This run uses the IHP SG13G2 PDK with a modified .lib file. The gates' delay, capacitance and power values were changed, so the results differ from those of the original IHP SG13G2. The other PDK files (.lef, .gds, wire RC) are unchanged.

## src/rtl/uart_rx_engine.sv

```systemverilog
`timescale 1ns/1ps
// uart_rx_engine: UART receiver. Oversamples the serial line, rebuilds 7/8-bit
// frames with optional parity, and holds the byte and status until read.
// Optional build macro: UART_RX_MAJORITY_EN (2-of-3 majority vote per bit).
module uart_rx_engine #(
    parameter int unsigned SYNC_STAGES = 2
) (
    input  logic       clk,
    input  logic       reset,
    input  logic       rx,
    input  logic       eight,
    input  logic       pen,
    input  logic       ohel,
    input  logic [3:0] baud,
    input  logic       read_strobe,
    output logic [7:0] rx_data,
    output logic       rx_ready,
    output logic       perr,
    output logic       ferr,
    output logic       ovf
);

    localparam int unsigned CNT_W = 18;
    localparam int unsigned BIT_W = 3;

    typedef enum logic [2:0] {
        S_IDLE,
        S_START,
        S_DATA,
        S_PARITY,
        S_STOP,
        S_DONE
    } state_e;

    // Bit time in clocks for each rate select; out-of-range selects use the fastest rate.
    function automatic logic [CNT_W-1:0] bit_time(input logic [3:0] sel);
        case (sel)
            4'd0:    return 18'd166667;
            4'd1:    return 18'd41667;
            4'd2:    return 18'd20833;
            4'd3:    return 18'd10417;
            4'd4:    return 18'd5208;
            4'd5:    return 18'd2604;
            4'd6:    return 18'd1302;
            4'd7:    return 18'd868;
            4'd8:    return 18'd434;
            4'd9:    return 18'd217;
            4'd10:   return 18'd109;
            default: return 18'd54;
        endcase
    endfunction

    logic [SYNC_STAGES-1:0] sync_q;
    logic                   rx_prev_q;
    state_e                 state_q,  state_d;
    logic [CNT_W-1:0]       cnt_q,    cnt_d;
    logic [BIT_W-1:0]       bitcnt_q, bitcnt_d;
    logic [7:0]             shreg_q,  shreg_d;
    logic                   par_q,    par_d;
    logic                   stop_q,   stop_d;
    logic                   eight_q,  eight_d;
    logic                   pen_q,    pen_d;
    logic                   ohel_q,   ohel_d;
    logic [3:0]             baud_q,   baud_d;
    logic [7:0]             rx_data_q,  rx_data_d;
    logic                   rx_ready_q, rx_ready_d;
    logic                   perr_q,     perr_d;
    logic                   ferr_q,     ferr_d;
    logic                   ovf_q,      ovf_d;

    logic                   rx_s_c;
    logic                   fall_c;
    logic                   samp_c;
    logic [CNT_W-1:0]       k_c;
    logic [CNT_W-1:0]       half_load_c;
    logic [BIT_W-1:0]       last_bit_c;
    logic [7:0]             byte_c;

    assign rx_s_c = sync_q[SYNC_STAGES-1];
    assign fall_c = rx_prev_q & ~rx_s_c;

`ifdef UART_RX_MAJORITY_EN
    // Vote over the line one clock before, at, and one clock after the nominal point;
    // the earlier synchronizer stage supplies the look-ahead so latency is unchanged.
    logic rx_next_c;
    assign rx_next_c = sync_q[SYNC_STAGES-2];
    assign samp_c    = (rx_prev_q & rx_s_c) | (rx_prev_q & rx_next_c) | (rx_s_c & rx_next_c);
`else
    assign samp_c = rx_s_c;
`endif

    // The edge is seen one clock after it leaves the synchronizer, so the first wait is H-2.
    assign k_c         = bit_time(baud_q);
    assign half_load_c = (bit_time(baud) >> 1) - CNT_W'(2);
    assign last_bit_c  = eight_q ? BIT_W'(7) : BIT_W'(6);
    assign byte_c      = eight_q ? shreg_q : {1'b0, shreg_q[7:1]};

    assign rx_data  = rx_data_q;
    assign rx_ready = rx_ready_q;
    assign perr     = perr_q;
    assign ferr     = ferr_q;
    assign ovf      = ovf_q;

    // Input synchronizer and previous-sample register for edge detection.
    always_ff @(posedge clk or negedge reset) begin
        if (!reset) begin
            sync_q    <= '1;
            rx_prev_q <= 1'b1;
        end else begin
            sync_q    <= {sync_q[SYNC_STAGES-2:0], rx};
            rx_prev_q <= rx_s_c;
        end
    end

    // Frame state, datapath and output registers.
    always_ff @(posedge clk or negedge reset) begin
        if (!reset) begin
            state_q    <= S_IDLE;
            cnt_q      <= '0;
            bitcnt_q   <= '0;
            shreg_q    <= '0;
            par_q      <= 1'b0;
            stop_q     <= 1'b1;
            eight_q    <= 1'b1;
            pen_q      <= 1'b0;
            ohel_q     <= 1'b0;
            baud_q     <= '0;
            rx_data_q  <= '0;
            rx_ready_q <= 1'b0;
            perr_q     <= 1'b0;
            ferr_q     <= 1'b0;
            ovf_q      <= 1'b0;
        end else begin
            state_q    <= state_d;
            cnt_q      <= cnt_d;
            bitcnt_q   <= bitcnt_d;
            shreg_q    <= shreg_d;
            par_q      <= par_d;
            stop_q     <= stop_d;
            eight_q    <= eight_d;
            pen_q      <= pen_d;
            ohel_q     <= ohel_d;
            baud_q     <= baud_d;
            rx_data_q  <= rx_data_d;
            rx_ready_q <= rx_ready_d;
            perr_q     <= perr_d;
            ferr_q     <= ferr_d;
            ovf_q      <= ovf_d;
        end
    end

    // Next-state, bit sampling and status update.
    always_comb begin
        state_d    = state_q;
        cnt_d      = cnt_q;
        bitcnt_d   = bitcnt_q;
        shreg_d    = shreg_q;
        par_d      = par_q;
        stop_d     = stop_q;
        eight_d    = eight_q;
        pen_d      = pen_q;
        ohel_d     = ohel_q;
        baud_d     = baud_q;
        rx_data_d  = rx_data_q;
        rx_ready_d = rx_ready_q;
        perr_d     = perr_q;
        ferr_d     = ferr_q;
        ovf_d      = ovf_q;

        if (read_strobe && rx_ready_q) begin
            rx_ready_d = 1'b0;
            ovf_d      = 1'b0;
        end

        case (state_q)
            S_IDLE: begin
                if (fall_c) begin
                    eight_d = eight;
                    pen_d   = pen;
                    ohel_d  = ohel;
                    baud_d  = baud;
                    cnt_d   = half_load_c;
                    state_d = S_START;
                end
            end
            S_START: begin
                if (cnt_q == '0) begin
                    if (samp_c) begin
                        state_d = S_IDLE;
                    end else begin
                        cnt_d    = k_c - CNT_W'(1);
                        bitcnt_d = '0;
                        state_d  = S_DATA;
                    end
                end else begin
                    cnt_d = cnt_q - CNT_W'(1);
                end
            end
            S_DATA: begin
                if (cnt_q == '0) begin
                    shreg_d = {samp_c, shreg_q[7:1]};
                    cnt_d   = k_c - CNT_W'(1);
                    if (bitcnt_q == last_bit_c) begin
                        state_d = pen_q ? S_PARITY : S_STOP;
                    end else begin
                        bitcnt_d = bitcnt_q + BIT_W'(1);
                    end
                end else begin
                    cnt_d = cnt_q - CNT_W'(1);
                end
            end
            S_PARITY: begin
                if (cnt_q == '0) begin
                    par_d   = samp_c;
                    cnt_d   = k_c - CNT_W'(1);
                    state_d = S_STOP;
                end else begin
                    cnt_d = cnt_q - CNT_W'(1);
                end
            end
            S_STOP: begin
                if (cnt_q == '0) begin
                    stop_d  = samp_c;
                    state_d = S_DONE;
                end else begin
                    cnt_d = cnt_q - CNT_W'(1);
                end
            end
            S_DONE: begin
                rx_data_d  = byte_c;
                perr_d     = pen_q & (((^byte_c) ^ par_q) != ohel_q);
                ferr_d     = ~stop_q;
                rx_ready_d = 1'b1;
                if (rx_ready_q && !read_strobe) begin
                    ovf_d = 1'b1;
                end
                state_d = S_IDLE;
            end
            default: begin
                state_d = S_IDLE;
            end
        endcase
    end

endmodule

```

## config.mk

```make
export PLATFORM = ihp-sg13g2
export DESIGN_NAME = uart_rx_engine
export DESIGN_NICKNAME = d
export VERILOG_FILES = /design/src/rtl/uart_rx_engine.sv
export SDC_FILE = /design/constraint.sdc
export NUM_CORES = 1
export LEC_CHECK = 0
export BUFFER_PORTS_ARGS = -buffer_cell sg13g2_buf_2
export CORE_UTILIZATION = 60
export CTS_CLUSTER_SIZE = 6
export DETAILED_ROUTE_END_ITERATION = 16
export LIB_FILES = /design/modified/sg13g2_stdcell_typ_1p20V_25C.lib
export PLACE_DENSITY = 0.9
export SLEW_MARGIN = 0
export SYNTH_ARGS = -nofsm -noshare
export SYNTH_HDL_FRONTEND = slang
export SYNTH_SLANG_ARGS = --single-unit
```

## constraint.sdc

```tcl
create_clock -name clk -period 1.6 [get_ports clk]
set_clock_uncertainty 0.15 [all_clocks]
set_input_delay 0.32 -clock clk [delete_from_list [all_inputs] [get_ports clk]]
set_output_delay 0.32 -clock clk [all_outputs]
set_load 0.01 [all_outputs]
```

## ihp-sg13g2_excerpts/config.mk

```make
# Some lines of ihp-sg13g2/config.mk
# A value set with ?= is a default, which the design's own settings replace.
export DONT_USE_CELLS += \
sg13g2_lgcp_1 \
sg13g2_sighold \
sg13g2_slgcp_1 \
sg13g2_dfrbp_2
export CORE_MARGIN ?= 17.5
export PLACE_DENSITY ?= 0.65
export MIN_ROUTING_LAYER    ?= Metal2
export MAX_ROUTING_LAYER    ?= Metal5
```

## ihp-sg13g2_excerpts/tech.lef

```lef
# Some lines of ihp-sg13g2/lef/sg13g2_tech.lef
LAYER Metal2
  TYPE ROUTING ;
  DIRECTION VERTICAL ;
  PITCH 0.48 ;
  WIDTH 0.20 ;
END Metal2
LAYER Metal3
  TYPE ROUTING ;
  DIRECTION HORIZONTAL ;
  PITCH 0.42 ;
  WIDTH 0.20 ;
END Metal3
LAYER Metal4
  TYPE ROUTING ;
  DIRECTION VERTICAL ;
  PITCH 0.48 ;
  WIDTH 0.20 ;
END Metal4
LAYER Metal5
  TYPE ROUTING ;
  DIRECTION HORIZONTAL ;
  PITCH 0.42 ;
  WIDTH 0.20 ;
END Metal5
# Some lines of ihp-sg13g2/lef/sg13g2_stdcell.lef
SITE CoreSite
  CLASS CORE ;
  SIZE 0.48 BY 3.78 ;
END CoreSite
```

## ihp-sg13g2_excerpts/setRC.tcl

```tcl
# Some lines of ihp-sg13g2/setRC.tcl
# Resistance in kohm and capacitance in pF, per um of wire. Final timing uses extracted values instead.
set_layer_rc -layer Metal2 -resistance 2.53519E-03 -capacitance 1.69121E-04
set_layer_rc -layer Metal3 -resistance 1.54329E-03 -capacitance 1.82832E-04
set_layer_rc -layer Metal4 -resistance 6.31424E-04 -capacitance 1.66454E-04
set_layer_rc -layer Metal5 -resistance 6.84051E-04 -capacitance 8.57431E-05
set_wire_rc -signal -resistance 2.07259E-03 -capacitance 1.73072E-04
set_wire_rc -clock -resistance 2.48603E-03 -capacitance 1.44812E-04
```

## ihp-sg13g2_excerpts/modified/cells.lib

```liberty
/* modified .lib: these are not the original PDK's values */
/* Excerpt of the modified library that the flow read. Cells: for some kinds of gate, the type with
   the most instances after synthesis of the first run. Some cells of the worst setup path after
   layout of the first run are included. Some of that path's arcs have their delay table, with only
   the index points near the path's slews and loads. Further tables are examples, with their first
   few index points only. Everything else is left out. */
/* /design/modified/sg13g2_stdcell_typ_1p20V_25C.lib (modified) */
library (sg13g2_stdcell_typ_1p20V_25C) {
  delay_model : table_lookup;
  capacitive_load_unit (1,pf);
  leakage_power_unit : "1pW";
  time_unit : "1ns";
  voltage_unit : "1V";
  nom_voltage : 1.2;
  power_lut_template (POWER_7x7ds1) {
    variable_1 : input_transition_time;
    variable_2 : total_output_net_capacitance;
  }
  lu_table_template (TIMING_DELAY_7x7ds1) {
    variable_1 : input_net_transition;
    variable_2 : total_output_net_capacitance;
  }
  power_lut_template (passive_POWER_7x1ds1) {
    variable_1 : input_transition_time;
  }
  cell (sg13g2_a21oi_1) {
    area : 9.072;
    cell_leakage_power : 132.793;
    pin (Y) {
      direction : "output";
      function : "!((A1*A2)+B1)";
    }
    pin (A1) {
      direction : "input";
      capacitance : 0.00235086;
    }
    pin (A2) {
      direction : "input";
      capacitance : 0.0023786;
    }
    pin (B1) {
      direction : "input";
      capacitance : 0.00224507;
    }
  }
  cell (sg13g2_a21oi_2) {
    area : 14.5152;
    pin (Y) {
      direction : "output";
      function : "!((A1*A2)+B1)";
      timing () {
        related_pin : "A2";
        timing_sense : negative_unate;
        timing_type : combinational;
        cell_fall (TIMING_DELAY_7x7ds1) {
          index_1 ("0.0186, 0.0966");
          index_2 ("0.001, 0.0468");
          values ( \
            "0.0452049, 0.153097", \
            "0.0762576, 0.194596" \
          );
        }
      }
    }
    pin (A1) {
      direction : "input";
      capacitance : 0.00453417;
    }
    pin (A2) {
      direction : "input";
      capacitance : 0.00474262;
    }
    pin (B1) {
      direction : "input";
      capacitance : 0.00439929;
    }
  }
  cell (sg13g2_and2_1) {
    area : 9.072;
    cell_leakage_power : 147.243;
    pin (X) {
      direction : "output";
      function : "(A*B)";
    }
    pin (A) {
      direction : "input";
      capacitance : 0.00221203;
    }
    pin (B) {
      direction : "input";
      capacitance : 0.00220642;
    }
  }
  cell (sg13g2_and4_2) {
    area : 16.3296;
    pin (X) {
      direction : "output";
      function : "(A*B*C*D)";
      timing () {
        related_pin : "B";
        timing_sense : positive_unate;
        timing_type : combinational;
        cell_rise (TIMING_DELAY_7x7ds1) {
          index_1 ("0.0186, 0.0966, 0.174");
          index_2 ("0.001, 0.0468");
          values ( \
            "0.182342, 0.298771", \
            "0.218527, 0.33488", \
            "0.249277, 0.366947" \
          );
        }
      }
    }
    pin (A) {
      direction : "input";
      capacitance : 0.00206509;
    }
    pin (B) {
      direction : "input";
      capacitance : 0.00216854;
    }
    pin (C) {
      direction : "input";
      capacitance : 0.00216664;
    }
    pin (D) {
      direction : "input";
      capacitance : 0.00217248;
    }
  }
  cell (sg13g2_buf_1) {
    area : 7.2576;
    cell_leakage_power : 79.4282;
    pin (X) {
      direction : "output";
      function : "A";
      timing () {
        related_pin : "A";
        timing_sense : positive_unate;
        timing_type : combinational;
        cell_rise (TIMING_DELAY_7x7ds1) {
          index_1 ("0.0186, 0.0966");
          index_2 ("0.001, 0.0234");
          values ( \
            "0.0452278, 0.104937", \
            "0.0755066, 0.135797" \
          );
        }
      }
    }
    pin (A) {
      direction : "input";
      capacitance : 0.00167491;
    }
  }
  cell (sg13g2_dfrbpq_1) {
    area : 48.9888;
    cell_leakage_power : 352.256;
    pin (Q) {
      direction : "output";
      function : "IQ";
    }
    pin (CLK) {
      direction : "input";
      capacitance : 0.00227114;
      internal_power () {
        rise_power (passive_POWER_7x1ds1) {
          index_1 ("0.0186, 0.0966, 0.174");
          values ( \
            "0.0100526, 0.00970106, 0.00972508" \
          );
        }
      }
    }
    pin (D) {
      direction : "input";
      capacitance : 0.00116409;
    }
    pin (RESET_B) {
      direction : "input";
      capacitance : 0.00417106;
    }
    ff (IQ,IQN) {
      clear : "RESET_B'";
      clocked_on : "CLK";
      next_state : "D";
    }
  }
  cell (sg13g2_dfrbpq_2) {
    area : 50.8032;
    pin (Q) {
      direction : "output";
      function : "IQ";
      timing () {
        related_pin : "CLK";
        timing_sense : non_unate;
        timing_type : rising_edge;
        cell_fall (TIMING_DELAY_7x7ds1) {
          index_1 ("0.0186, 0.0966, 0.174");
          index_2 ("0.001, 0.0468");
          values ( \
            "0.173468, 0.238336", \
            "0.212548, 0.277341", \
            "0.238876, 0.303663" \
          );
        }
      }
    }
    pin (CLK) {
      direction : "input";
      capacitance : 0.00227883;
    }
    pin (D) {
      direction : "input";
      capacitance : 0.00116709;
    }
    pin (RESET_B) {
      direction : "input";
      capacitance : 0.00420719;
    }
    ff (IQ,IQN) {
      clear : "RESET_B'";
      clocked_on : "CLK";
      next_state : "D";
    }
  }
  cell (sg13g2_inv_1) {
    area : 5.4432;
    cell_leakage_power : 72.4537;
    pin (Y) {
      direction : "output";
      function : "!(A)";
      timing () {
        related_pin : "A";
        timing_sense : negative_unate;
        timing_type : combinational;
        cell_rise (TIMING_DELAY_7x7ds1) {
          index_1 ("0.0186, 0.0966, 0.174");
          index_2 ("0.001, 0.0234, 0.039");
          values ( \
            "0.0250889, 0.103574, 0.156327", \
            "0.0485967, 0.155402, 0.210257", \
            "0.0603403, 0.196457, 0.257709" \
          );
        }
      }
    }
    pin (A) {
      direction : "input";
      capacitance : 0.00252336;
    }
  }
  cell (sg13g2_mux2_1) {
    area : 18.144;
    cell_leakage_power : 298.07;
    pin (X) {
      direction : "output";
      function : "(!S*A0)+(S*A1)";
      timing () {
        related_pin : "A0";
        timing_sense : positive_unate;
        timing_type : combinational;
        cell_rise (TIMING_DELAY_7x7ds1) {
          index_1 ("0.0186, 0.0966");
          index_2 ("0.001, 0.0234");
          values ( \
            "0.0606548, 0.114873", \
            "0.08792, 0.142394" \
          );
        }
      }
      internal_power () {
        related_pin : "S";
        rise_power (POWER_7x7ds1) {
          index_1 ("0.0186, 0.0966, 0.174");
          index_2 ("0.001, 0.0234");
          values ( \
            "0.0103475, 0.0107814", \
            "0.0102434, 0.0106553", \
            "0.0102078, 0.010539" \
          );
        }
      }
    }
    pin (A0) {
      direction : "input";
      capacitance : 0.00208541;
    }
    pin (A1) {
      direction : "input";
      capacitance : 0.00216346;
    }
    pin (S) {
      direction : "input";
      capacitance : 0.00378773;
    }
  }
  cell (sg13g2_nand2_1) {
    area : 7.2576;
    cell_leakage_power : 86.9328;
    pin (Y) {
      direction : "output";
      function : "!(A*B)";
      timing () {
        related_pin : "A";
        timing_sense : negative_unate;
        timing_type : combinational;
        cell_rise (TIMING_DELAY_7x7ds1) {
          index_1 ("0.0186, 0.0966, 0.174");
          index_2 ("0.001, 0.0234, 0.039");
          values ( \
            "0.0211277, 0.0807801, 0.120989", \
            "0.0406462, 0.120447, 0.162091", \
            "0.0503867, 0.151876, 0.198494" \
          );
        }
      }
    }
    pin (A) {
      direction : "input";
      capacitance : 0.00314566;
    }
    pin (B) {
      direction : "input";
      capacitance : 0.00324615;
    }
  }
  cell (sg13g2_nor2_1) {
    area : 7.2576;
    cell_leakage_power : 59.7049;
    pin (Y) {
      direction : "output";
      function : "!(A+B)";
    }
    pin (A) {
      direction : "input";
      capacitance : 0.00279743;
    }
    pin (B) {
      direction : "input";
      capacitance : 0.00268554;
    }
  }
  cell (sg13g2_nor4_2) {
    area : 21.7728;
    pin (Y) {
      direction : "output";
      function : "!(A+B+C+D)";
      timing () {
        related_pin : "B";
        timing_sense : negative_unate;
        timing_type : combinational;
        cell_rise (TIMING_DELAY_7x7ds1) {
          index_1 ("0.0186, 0.0966");
          index_2 ("0.001, 0.0468");
          values ( \
            "0.0829936, 0.297343", \
            "0.102782, 0.318168" \
          );
        }
      }
    }
    pin (A) {
      direction : "input";
      capacitance : 0.00529817;
    }
    pin (B) {
      direction : "input";
      capacitance : 0.00525979;
    }
    pin (C) {
      direction : "input";
      capacitance : 0.0052183;
    }
    pin (D) {
      direction : "input";
      capacitance : 0.00509125;
    }
  }
  cell (sg13g2_o21ai_1) {
    area : 9.072;
    cell_leakage_power : 105.111;
    pin (Y) {
      direction : "output";
      function : "!((A1+A2)*B1)";
      timing () {
        related_pin : "A2";
        timing_sense : negative_unate;
        timing_type : combinational;
        cell_fall (TIMING_DELAY_7x7ds1) {
          index_1 ("0.0966, 0.174");
          index_2 ("0.001, 0.0234");
          values ( \
            "0.0525551, 0.141742", \
            "0.0632279, 0.166028" \
          );
        }
      }
      internal_power () {
        related_pin : "B1";
        rise_power (POWER_7x7ds1) {
          index_1 ("0.0186, 0.0966");
          index_2 ("0.001, 0.0234, 0.039");
          values ( \
            "0.00163983, 0.00213711, 0.00212973", \
            "0.00149133, 0.00190857, 0.0019463" \
          );
        }
      }
    }
    pin (A1) {
      direction : "input";
      capacitance : 0.00350641;
    }
    pin (A2) {
      direction : "input";
      capacitance : 0.00347422;
    }
    pin (B1) {
      direction : "input";
      capacitance : 0.00333802;
    }
  }
  cell (sg13g2_or2_1) {
    area : 9.072;
    cell_leakage_power : 158.555;
    pin (X) {
      direction : "output";
      function : "(A+B)";
      timing () {
        related_pin : "A";
        timing_sense : positive_unate;
        timing_type : combinational;
        cell_rise (TIMING_DELAY_7x7ds1) {
          index_1 ("0.0186, 0.0966");
          index_2 ("0.001, 0.0234");
          values ( \
            "0.0698947, 0.151703", \
            "0.115978, 0.198435" \
          );
        }
      }
    }
    pin (A) {
      direction : "input";
      capacitance : 0.00234531;
    }
    pin (B) {
      direction : "input";
      capacitance : 0.00218226;
    }
  }
  cell (sg13g2_xnor2_1) {
    area : 14.5152;
    cell_leakage_power : 255.145;
    pin (Y) {
      direction : "output";
      function : "!(A^B)";
      timing () {
        related_pin : "A";
        timing_sense : non_unate;
        timing_type : combinational;
        cell_rise (TIMING_DELAY_7x7ds1) {
          index_1 ("0.0186, 0.0966, 0.174");
          index_2 ("0.001, 0.0234");
          values ( \
            "0.0679951, 0.233019", \
            "0.102422, 0.273229", \
            "0.123809, 0.307959" \
          );
        }
      }
    }
    pin (A) {
      direction : "input";
      capacitance : 0.00539692;
    }
    pin (B) {
      direction : "input";
      capacitance : 0.00488478;
    }
  }
}
```

# results with the modified .lib
; Yosys cells after proc, flatten, opt, wreduce, memory -nomap -nowiden
; Memories as Yosys holds them, arrays and structs flattened.
; Index checks and enable logic that the tools add are counted.
; Widths: inputs -> output; s select.
[word_totals]
elab_cells = 89
memories = 2
out_inout_bits = 12
inputBits = 11
ff_bits = 56
romBits = 544
[memory_table]
columns = name, depth, word_bits, read_ports, rd_ports_with_merged_regs, wr, line
row1 = (no name shown), 16, 17, 1, 0, 0, 37  ; case (sel)
row2 = (no name shown), 16, 17, 1, 0, 0, 37
[op_classes]
bitwise_logic = 5
addsub = 4
n_eq_ne = 17
reduce_logical = 17
mux = 27
[op_table]
columns = cell, n
row1 = $mux 18, 5
row2 = $pmux 18 s4, 1
row3 = $sub 18x1->18 const B, 2
row4 = $mux 3, 11
row5 = $logic_not 18->1, 1
row6 = $ne 2x2->1 const B, 9
row7 = $sub 17x2->18 const B, 1
row8 = $pmux 3 s5, 1
row9 = $mux 8, 1
row10 = $reduce_and 2->1, 4
row11 = $reduce_xor 8->1, 1
row12 = $eq 3x2->1 const B, 2
row13 = $eq 3x3->1 const B, 2
row14 = $mux 1, 6
row15 = $pmux 3 s2, 1
row16 = $reduce_and 6->1, 1
row17 = $reduce_and 5->1, 1
row18 = $reduce_and 4->1, 1
row19 = $reduce_bool 2->1, 2
row20 = $reduce_bool 4->1, 1
row21 = $add 3x1->3 const B, 1
row22 = $eq 3x1->1 const B, 1
row23 = $eq 3x3->1, 1
row24 = $logic_not 3->1, 1
row25 = 9 further kinds, 12

; Longest topological paths before layout
; Gate-level depths: netlist of the first run.
[logic_depth]
ltp_word = 5
mapped_depth = 10
ltp_nobuf = 6

; Worst setup path after synthesis of the first run
; Ideal clock, no wire load.
[synth_path]
path_type = register to register
startpoint = register cnt_q[7]
endpoint = register bitcnt_q[2]
setup_slack_ns = 0.196
path_stages_with_launch = 9
n_path_buf = 2
t_required_ns = 1.322
synth_period_minus_slack_ns = 1.404
setup_ns = 0.128
t_arrival_ns = 1.126
cell_sequence = dfrbpq_1 buf_4 nor4_2 and4_1 buf_8 a221oi_1 nand3b_1 or3_1 a21oi_1
[synth_via]
elab_chain_cells = 3
word_cells_on_any_way = 4
classes_between = eq/ne (2) / reduce/logical (2)
[synth_lines]
columns = element, line
row1 = from (decl), 56  ; logic [CNT_W-1:0] cnt_q, cnt_d;
row2 = from (signal assigned), 135  ; cnt_q <= cnt_d;
row3 = $logic_not 18->1 (*), "187, 200"
row4 = $ne 2x2->1 (no line), --
row5 = $reduce_and 5->1 (no line) (*), --
row6 = to (signal assigned), 136  ; bitcnt_q <= bitcnt_d;
row7 = to (decl), 57  ; logic [BIT_W-1:0] bitcnt_q, bitcnt_d;
; Mark *: on every way between the ends. The rest lies on a longest branch, timed or not.
; A chain may end at the register's enable or synchronous reset.

; Final worst setup path of the first run
[layout_path]
startpoint = register cnt_q[9]
endpoint = register cnt_q[0]
[layout_via]
elab_chain_cells = 3
word_cells_on_any_way = 7
classes_between = eq/ne (2) / mux (3) / reduce/logical (2)
[layout_lines]
columns = element
row1 = $logic_not 18->1 (*)
row2 = $ne 3x3->1 (no line) (tied with other cells)
row3 = $reduce_and 4->1 (no line) or $pmux 18 s4 (tied branches)
; Marks and branches as above.

; Cells and area after synthesis of the first run, for the excerpt's cell types
[synth_cell_usage]
columns = cell_type, n, area_um2
row1 = o21ai_1, 60, 544.3
row2 = dfrbpq_1, 56, 2743.4
row3 = buf_1, 35, 254.0
row4 = nand2_1, 31, 225.0
row5 = a21oi_1, 27, 244.9
row6 = nor2_1, 27, 196.0
row7 = inv_1, 19, 103.4
row8 = mux2_1, 18, 326.6
row9 = xnor2_1, 10, 145.2
row10 = and2_1, 8, 72.6
row11 = or2_1, 6, 54.4
row12 = nor4_2, 3, 65.3
row13 = a21oi_2, 1, 14.5
row14 = other types (21), 138, 1558.3
row15 = total, 439, 6547.9

; Cell delays on the worst setup path of the routed design of the first run
; Extracted parasitics: loads include the wires, and delays are computed at the effective capacitance, not at the whole load.
[layout_launch]
path_type = register to register
launch_clk_at_ns = 0.1988
[layout_arcs]
columns = cell_type, pins, edges, input_wire_delay_ns, input_transition_ns, output_load_pF, arc_delay_ns
row1 = dfrbpq_2, CLK -> Q, rise -> fall, 0.0000, 0.0422, 0.0154, 0.2056
row2 = nor4_2, B -> Y, fall -> rise, 0.0002, 0.0380, 0.0166, 0.1609
row3 = and4_2, B -> X, rise -> rise, 0.0004, 0.1507, 0.0100, 0.2630
row4 = buf_1, A -> X, rise -> rise, 0.0000, 0.0650, 0.0176, 0.1074
row5 = a21oi_2, A2 -> Y, rise -> fall, 0.0003, 0.0724, 0.0305, 0.1403
row6 = buf_2, A -> X, fall -> fall, 0.0008, 0.1297, 0.0328, 0.1377
row7 = a221oi_1, A2 -> Y, fall -> rise, 0.0006, 0.0586, 0.0048, 0.1864
row8 = o21ai_1, A2 -> Y, rise -> fall, 0.0000, 0.1432, 0.0039, 0.0716
[layout_path_end]
t_arrival_ns = 1.4741
t_required_ns = 1.5299
setup_slack_ns = 0.0558

# results with the modified .lib
==> results of run 1 <==
## cell usage after synthesis, types with 3 or more instances
| cell | instances | area share [%] |
|---|---|---|
| nand4_1 | 6 | 1.0 |
| dfrbpq_1 | 56 | 42 |
| xor2_1 | 4 | 0.89 |
| a21o_1 | 12 | 2.3 |
| nor3_2 | 4 | 1.0 |
| buf_2 | 11 | 1.5 |
| a22oi_1 | 8 | 1.3 |
| nand3_1 | 16 | 2.2 |
| xnor2_1 | 10 | 2.2 |
| nand2_1 | 31 | 3.4 |
| a21oi_1 | 27 | 3.7 |
| nor4_2 | 3 | 1.0 |
| inv_1 | 19 | 1.6 |
| buf_4 | 4 | 0.89 |
| and3_1 | 3 | 0.58 |
| nor2_1 | 27 | 3.0 |
| and2_1 | 8 | 1.1 |
| nand2b_1 | 9 | 1.2 |
| nor3_1 | 16 | 2.2 |
| mux2_1 | 18 | 5.0 |
| nor2b_1 | 12 | 1.7 |
| or2_1 | 6 | 0.83 |
| a221oi_1 | 12 | 2.7 |
| o21ai_1 | 60 | 8.3 |
| and4_1 | 5 | 1.1 |
| nor4_1 | 3 | 0.50 |
| nand3b_1 | 4 | 0.78 |
| or3_1 | 5 | 0.97 |
| buf_1 | 35 | 3.9 |
## final cells by class
cell class,count,area (sq um),share of cell area [%]
Multi-Input combinational cell,313,3280,46.2
Sequential cell,56,2750,38.7
Timing Repair Buffer,104,844,11.9
Clock buffer,9,131,1.84
Inverter,19,103,1.46
## sequential cells by signal (all words and copies together) (netlist names)
signal,cells
ohel_q,1
rx_ready,1
shreg_q,8
rx_data,8
stop_q,1
baud_q,4
bitcnt_q,3
ferr,1
par_q,1
pen_q,1
state_q,3
cnt_q,18
ovf,1
perr,1
sync_q,2
eight_q,1
rx_prev_q,1
## worst max-delay path: stages (launching register included)
cell      delay, ns
dfrbpq_2       0.21
nor4_2         0.16
and4_2         0.26
buf_1          0.11
a21oi_2        0.14
buf_2          0.14
a221oi_1       0.19
o21ai_1        0.07
## path summary, 6_finish.rpt
kind / from / end / depth (start not counted)
worst min register to register: sync_q[0] / sync_q[1] / 0
max in group asynchronous: reset / cnt_q[0] / 3
worst max-delay path: cnt_q[9] / cnt_q[0] / 7
worst min-delay path: sync_q[0] / sync_q[1] / 0
min in group asynchronous: reset / cnt_q[17] / 2
worst max register to register: cnt_q[9] / cnt_q[0] / 7
## cell families after synthesis
| group | share of synthesized area, % |
|---|---|
| and+or+nand+nor | 23.2 |
| muxes | 4.99 |
| AOI/OAI and AO/OA | 18.6 |
| xor gates and xnor gates | 3.10 |
| buffers and inverters | 8.23 |
| DFF | 41.9 |
## metal layers
metal   GRT usage, %  vias to the layer above
Metal2          22.8                     1571
Metal5             0                        -
Metal4         0.623                       14
Metal1             -                     1696
Metal3          14.3                      234
## power by group through the flow
stage / registers [W] / clock network [W] / logic, W
floorplan: 0.00216 / 0 / 0.00114
global placement: 0.00228 / 0 / 0.00125
detailed placement: 0.00230 / 0 / 0.00129
CTS: 0.00228 / 0.000495 / 0.00132
global route: 0.00231 / 0.000550 / 0.00162
finish: 0.00229 / 0.000490 / 0.00147
## stage by stage
step / hold slack (ns) / total power, W / cells / util [%]
floorplan: 0.0402 / 0.00330 / 439 / -
global placement: 0.0433 / 0.00354 / 476 / 64.0
detailed placement: 0.0494 / 0.00359 / 476 / 64.0
CTS: 0.0610 / 0.00409 / 485 / 65.2
global route: 0.0545 / 0.00448 / 501 / 66.8
finish: 0.0571 / 0.00425 / 501 / 66.8
## repair_timing
item / CTS / global route
resized for setup: 1 / 12
setup buffers: 0 / 16
hold buffers: 0 / 0
setup endpoints to repair: 4 / 23
pin swaps: 1 / 6
==> impl_metrics.toml, run 1 <==
[run_status]
status = "complete, no violations"

[layout]
nets = 514
area_growth_syn_to_layout_pct = 8.48
most-common-layout-cells = "69 x buf_1, 60 x o21ai_1, 54 x dfrbpq_1"
fillCellCount = 489
drive_gt1_share_pct = 11.6
final_area_sq_um = 7100
antenna_cells = 0
final_common_cell = "buf_1"

[timing]
clock.fmax_mhz = 648
fin_crit_ns = 1.54
relSlewSlack_pct = 91.4
setup_viol = 0
period_share_pct = 96.5
drv_fanout = 0
fin_setup_tns_ns = 0
tightestPinTransition_ns = 0.216
maxSlewViolCount = 0
hold_viol = 0
layout_setup_ws_ns = 0.0558

[power_and_ir_drop]
pwr-share-clk_pct = 11.5
p_per_area_nw_per_um2 = 598
internal-power_w = 0.00296
p_leak_nw = 217
ir_drop_mv = 5.41
switchingPower_w = 0.00129
comb_power_share_pct = 34.6
swShare_pct = 30.4
p_seq_share_pct = 53.9

[floorplan]
nWellTaps = 0
dieWidth_um = 139
coreArea_sq_um = 10600
ios = 23
row_count = 27
initial_utilization_pct = 61.6
die_h_um = 139
dieArea_sq_um = 19500

[clocking]
root_buffer = "buf_4"
numCtsBuffers = 9
insertion_delay_ns = 0.20
cts_tree = "done"
cts.path.max_buffers = 2
cts_sinks = 56
htreeDepth = 3
clk_pin_slew_ns = 0.04

[route]
wl_metal2_um = 5950
route.detailed.drc = 0
wl_metal4_um = 1210
drt_pass1_iterations = 5
drt-initial-drc-count = 537
metal3_length_um = 5660
dr.max_layer_used = "Metal5"
avgViaCountPerCell = 7.02
wl_per_cell_um = 25.7
ant_nets = 0
num_vias = 3515
drt_wl_total_um = 12900

[min_path]
worstHoldPathType = "flip-flop to flip-flop"

[place]
port_buffers = 22
hpwl_um = 9670
post-place-ws_ns = -0.00560
place.gp.congestion = 0.603
postPlaceCellArea_sq_um = 6800

[grt]
grt_first_pass_wirelength_um = 20600
grt_overflow = 0
grt_pass1_vias = 3375
grt_antenna_before_repair = 0
grt_max_degree = 9
gr-usage-all-layers_pct = 9.17

[yosys]
ys_ff_latch = 56
ys.warnings.count = 1
syn_area_sq_um = 6550
synth-seq-area-share_pct = 41.9
syn_inst = 439
syn_nets = 450
ys_types = 34
synth_area_per_cell_sq_um = 14.9
ys.flop_type = "dfrbpq_1"

[worst_setup_path]
r2r_setup_slack_ns = 0.06
cp_max_fo = 8
setup.worst_path.class = "flip-flop to flip-flop"
critPathArrivalTime_ns = 1.47
endpoint_kind = "flip-flop"
startpoint_type = "flip-flop"
cp.required_ns = 1.53

[job]
cap_viol_max_count = 0
(Power assumes the default switching activity.)
==> run 2, diff against run 1 <==
==> constraint.sdc (replaced) <==
create_clock -name clk -period 1.9 [get_ports clk]
set_clock_uncertainty 0.15 [all_clocks]
set_input_delay 0.38 -clock clk [delete_from_list [all_inputs] [get_ports clk]]
set_output_delay 0.38 -clock clk [all_outputs]
set_load 0.01 [all_outputs]
# results with the modified .lib
==> run 2 against run 1 <==
Against the previous run:
- worst setup slack gained 0.066 ns
- first-iteration DRC count shrank 38%
- die area is the same
- clock power shrank 15%
- worst hold slack lost 0.0051 ns
- sequential share of layout area grew 2.0 points
- cell count shrank 8.2%
==> impl_metrics.toml, run 2 (same netlist as run 1, synthesis figures left out) <==
[layout]
antenna_cells = 0
most-common-layout-cells = "60 x o21ai_1, 56 x dfrbpq_1, 38 x buf_1"
final_common_cell = "o21ai_1"
drive_gt1_share_pct = 9.57
multiInputGateArea_sq_um = 3270
top_register = "cnt_q"
area_growth_syn_to_layout_pct = 3.02
largest_reg_flops = 18
regArea_sq_um = 2740
nets = 473
fillCellCount = 542

[worst_setup_path]
cp-endpoint = "cnt_q[9]"
cp_max_fo = 8
cpMostUsedCell = "buf_2"
critPathMaxStageDelay_ns = 0.36
crit_slowest_cell = "and4_1"
critPathTopFamily = "simple AND/OR/NAND/NOR gates"
setup.worst_path.class = "flip-flop to flip-flop"
path_cells = "nor4_2, and4_1, nand3_1, nand4_1, buf_2, buf_2, a21oi_1, a21o_1"
cp.depth = 8
cp.required_ns = 1.84
reg2reg_from = "cnt_q[7]"
rr_endpoint = "cnt_q[9]"
path_buf_inv = 2
r2r_setup_slack_ns = 0.12
endpoint_kind = "flip-flop"
critPathArrivalTime_ns = 1.72
crit_path_start = "cnt_q[7]"
startpoint_type = "flip-flop"
r2r_cells = 8

[timing]
setup_viol = 0
hold_viol = 0
fin_crit_ns = 1.78
clock.fmax_mhz = 562
relSlewSlack_pct = 88.8
drv_fanout = 0
rsz0062_at_grt = "false"
maxSlewViolCount = 0
period_share_pct = 93.6
fin_setup_tns_ns = 0
tightestPinTransition_ns = 0.281
hold_slack_ns = 0.0521

[grt]
grt_antenna_before_repair = 0
grt_max_degree = 9
gr-usage-all-layers_pct = 8.70
grt_pass1_vias = 3195
grt_first_pass_wirelength_um = 19400
grt_overflow = 0

[route]
num_vias = 3308
wl_per_cell_um = 26.4
wl_metal4_um = 1000
ant_nets = 0
drt_pass1_iterations = 5
drt_wl_total_um = 12200
avgViaCountPerCell = 7.19
metal3_length_um = 5280
wl_metal2_um = 5760
drt-initial-drc-count = 334
route.detailed.drc = 0

[floorplan]
dieWidth_um = 139
die_h_um = 139
initial_utilization_pct = 61.6
coreArea_sq_um = 10600
nWellTaps = 0
row_count = 27
ios = 23
dieArea_sq_um = 19500

[power_and_ir_drop]
p_per_area_nw_per_um2 = 503
ir_drop_mv = 4.56
power_w = 0.00339
p_leak_nw = 227

[place]
port_buffers = 22
place.gp.congestion = 0.524
hpwl_um = 9450

[clocking]
postCtsHoldBufs = 0
clk_pin_slew_ns = 0.05
cts_tree = "done"
cts_sinks = 56
cts.path.max_buffers = 2
insertion_delay_ns = 0.21
htreeDepth = 3
numCtsBuffers = 9
cts_setup_buffers = 0
root_buffer = "buf_4"
cts_resized = 0

[run_status]
status = "complete, no violations"

[job]
cap_viol_max_count = 0

[min_path]
worstHoldPathType = "flip-flop to flip-flop"
min_from = "sync_q[0]"
==> run 2: cell types whose count changed in the layout (fill, tap and decap cells not counted), sizes merged <==
cell	delta
buf	-41
==> run 2: how the worst min path moves through the flow <==
stage	end	slack, ns	cells after the start
detailed placement	sync_q[1]	0.04	0
global route	sync_q[1]	0.06	0
finish	sync_q[1]	0.05	0
CTS	sync_q[1]	0.05	0
floorplan	sync_q[1]	0.04	0
global placement	sync_q[1]	0.04	0
==> run 2: layer usage <==
metal | part of all wire (%) | global-route usage [%]
Metal5 | 1.0 | 0.0921
Metal4 | 8.2 | 0.790
Metal3 | 43 | 13.2
Metal2 | 47 | 21.9
==> run 2: metrics by stage <==
stage | std cells | cell area, sq um | setup slack, ns | utilization, %
finish | 460 | 6750 | 0.122 | 63.5
global route | 460 | 6750 | 0.00872 | 63.5
CTS | 460 | 6750 | 0.180 | 63.5
detailed placement | 451 | 6620 | 0.228 | 62.2
global placement | 451 | 6620 | 0.299 | 62.2
floorplan | 439 | 6550 | 0.496 | -
==> run 2: where the power goes <==
part	internal [W]	switching, W
registers	0.00175	0.000173
clock network	0.000199	0.000216
logic	0.000432	0.000623
total	0.00238	0.00101
==> run 2: area by class of cell <==
cell class,count,area share [%]
clock buffer,9,1.94
timing repair buffer,63,7.45
multi-input combinational,313,48.4
sequential,56,40.7
inverter,19,1.53
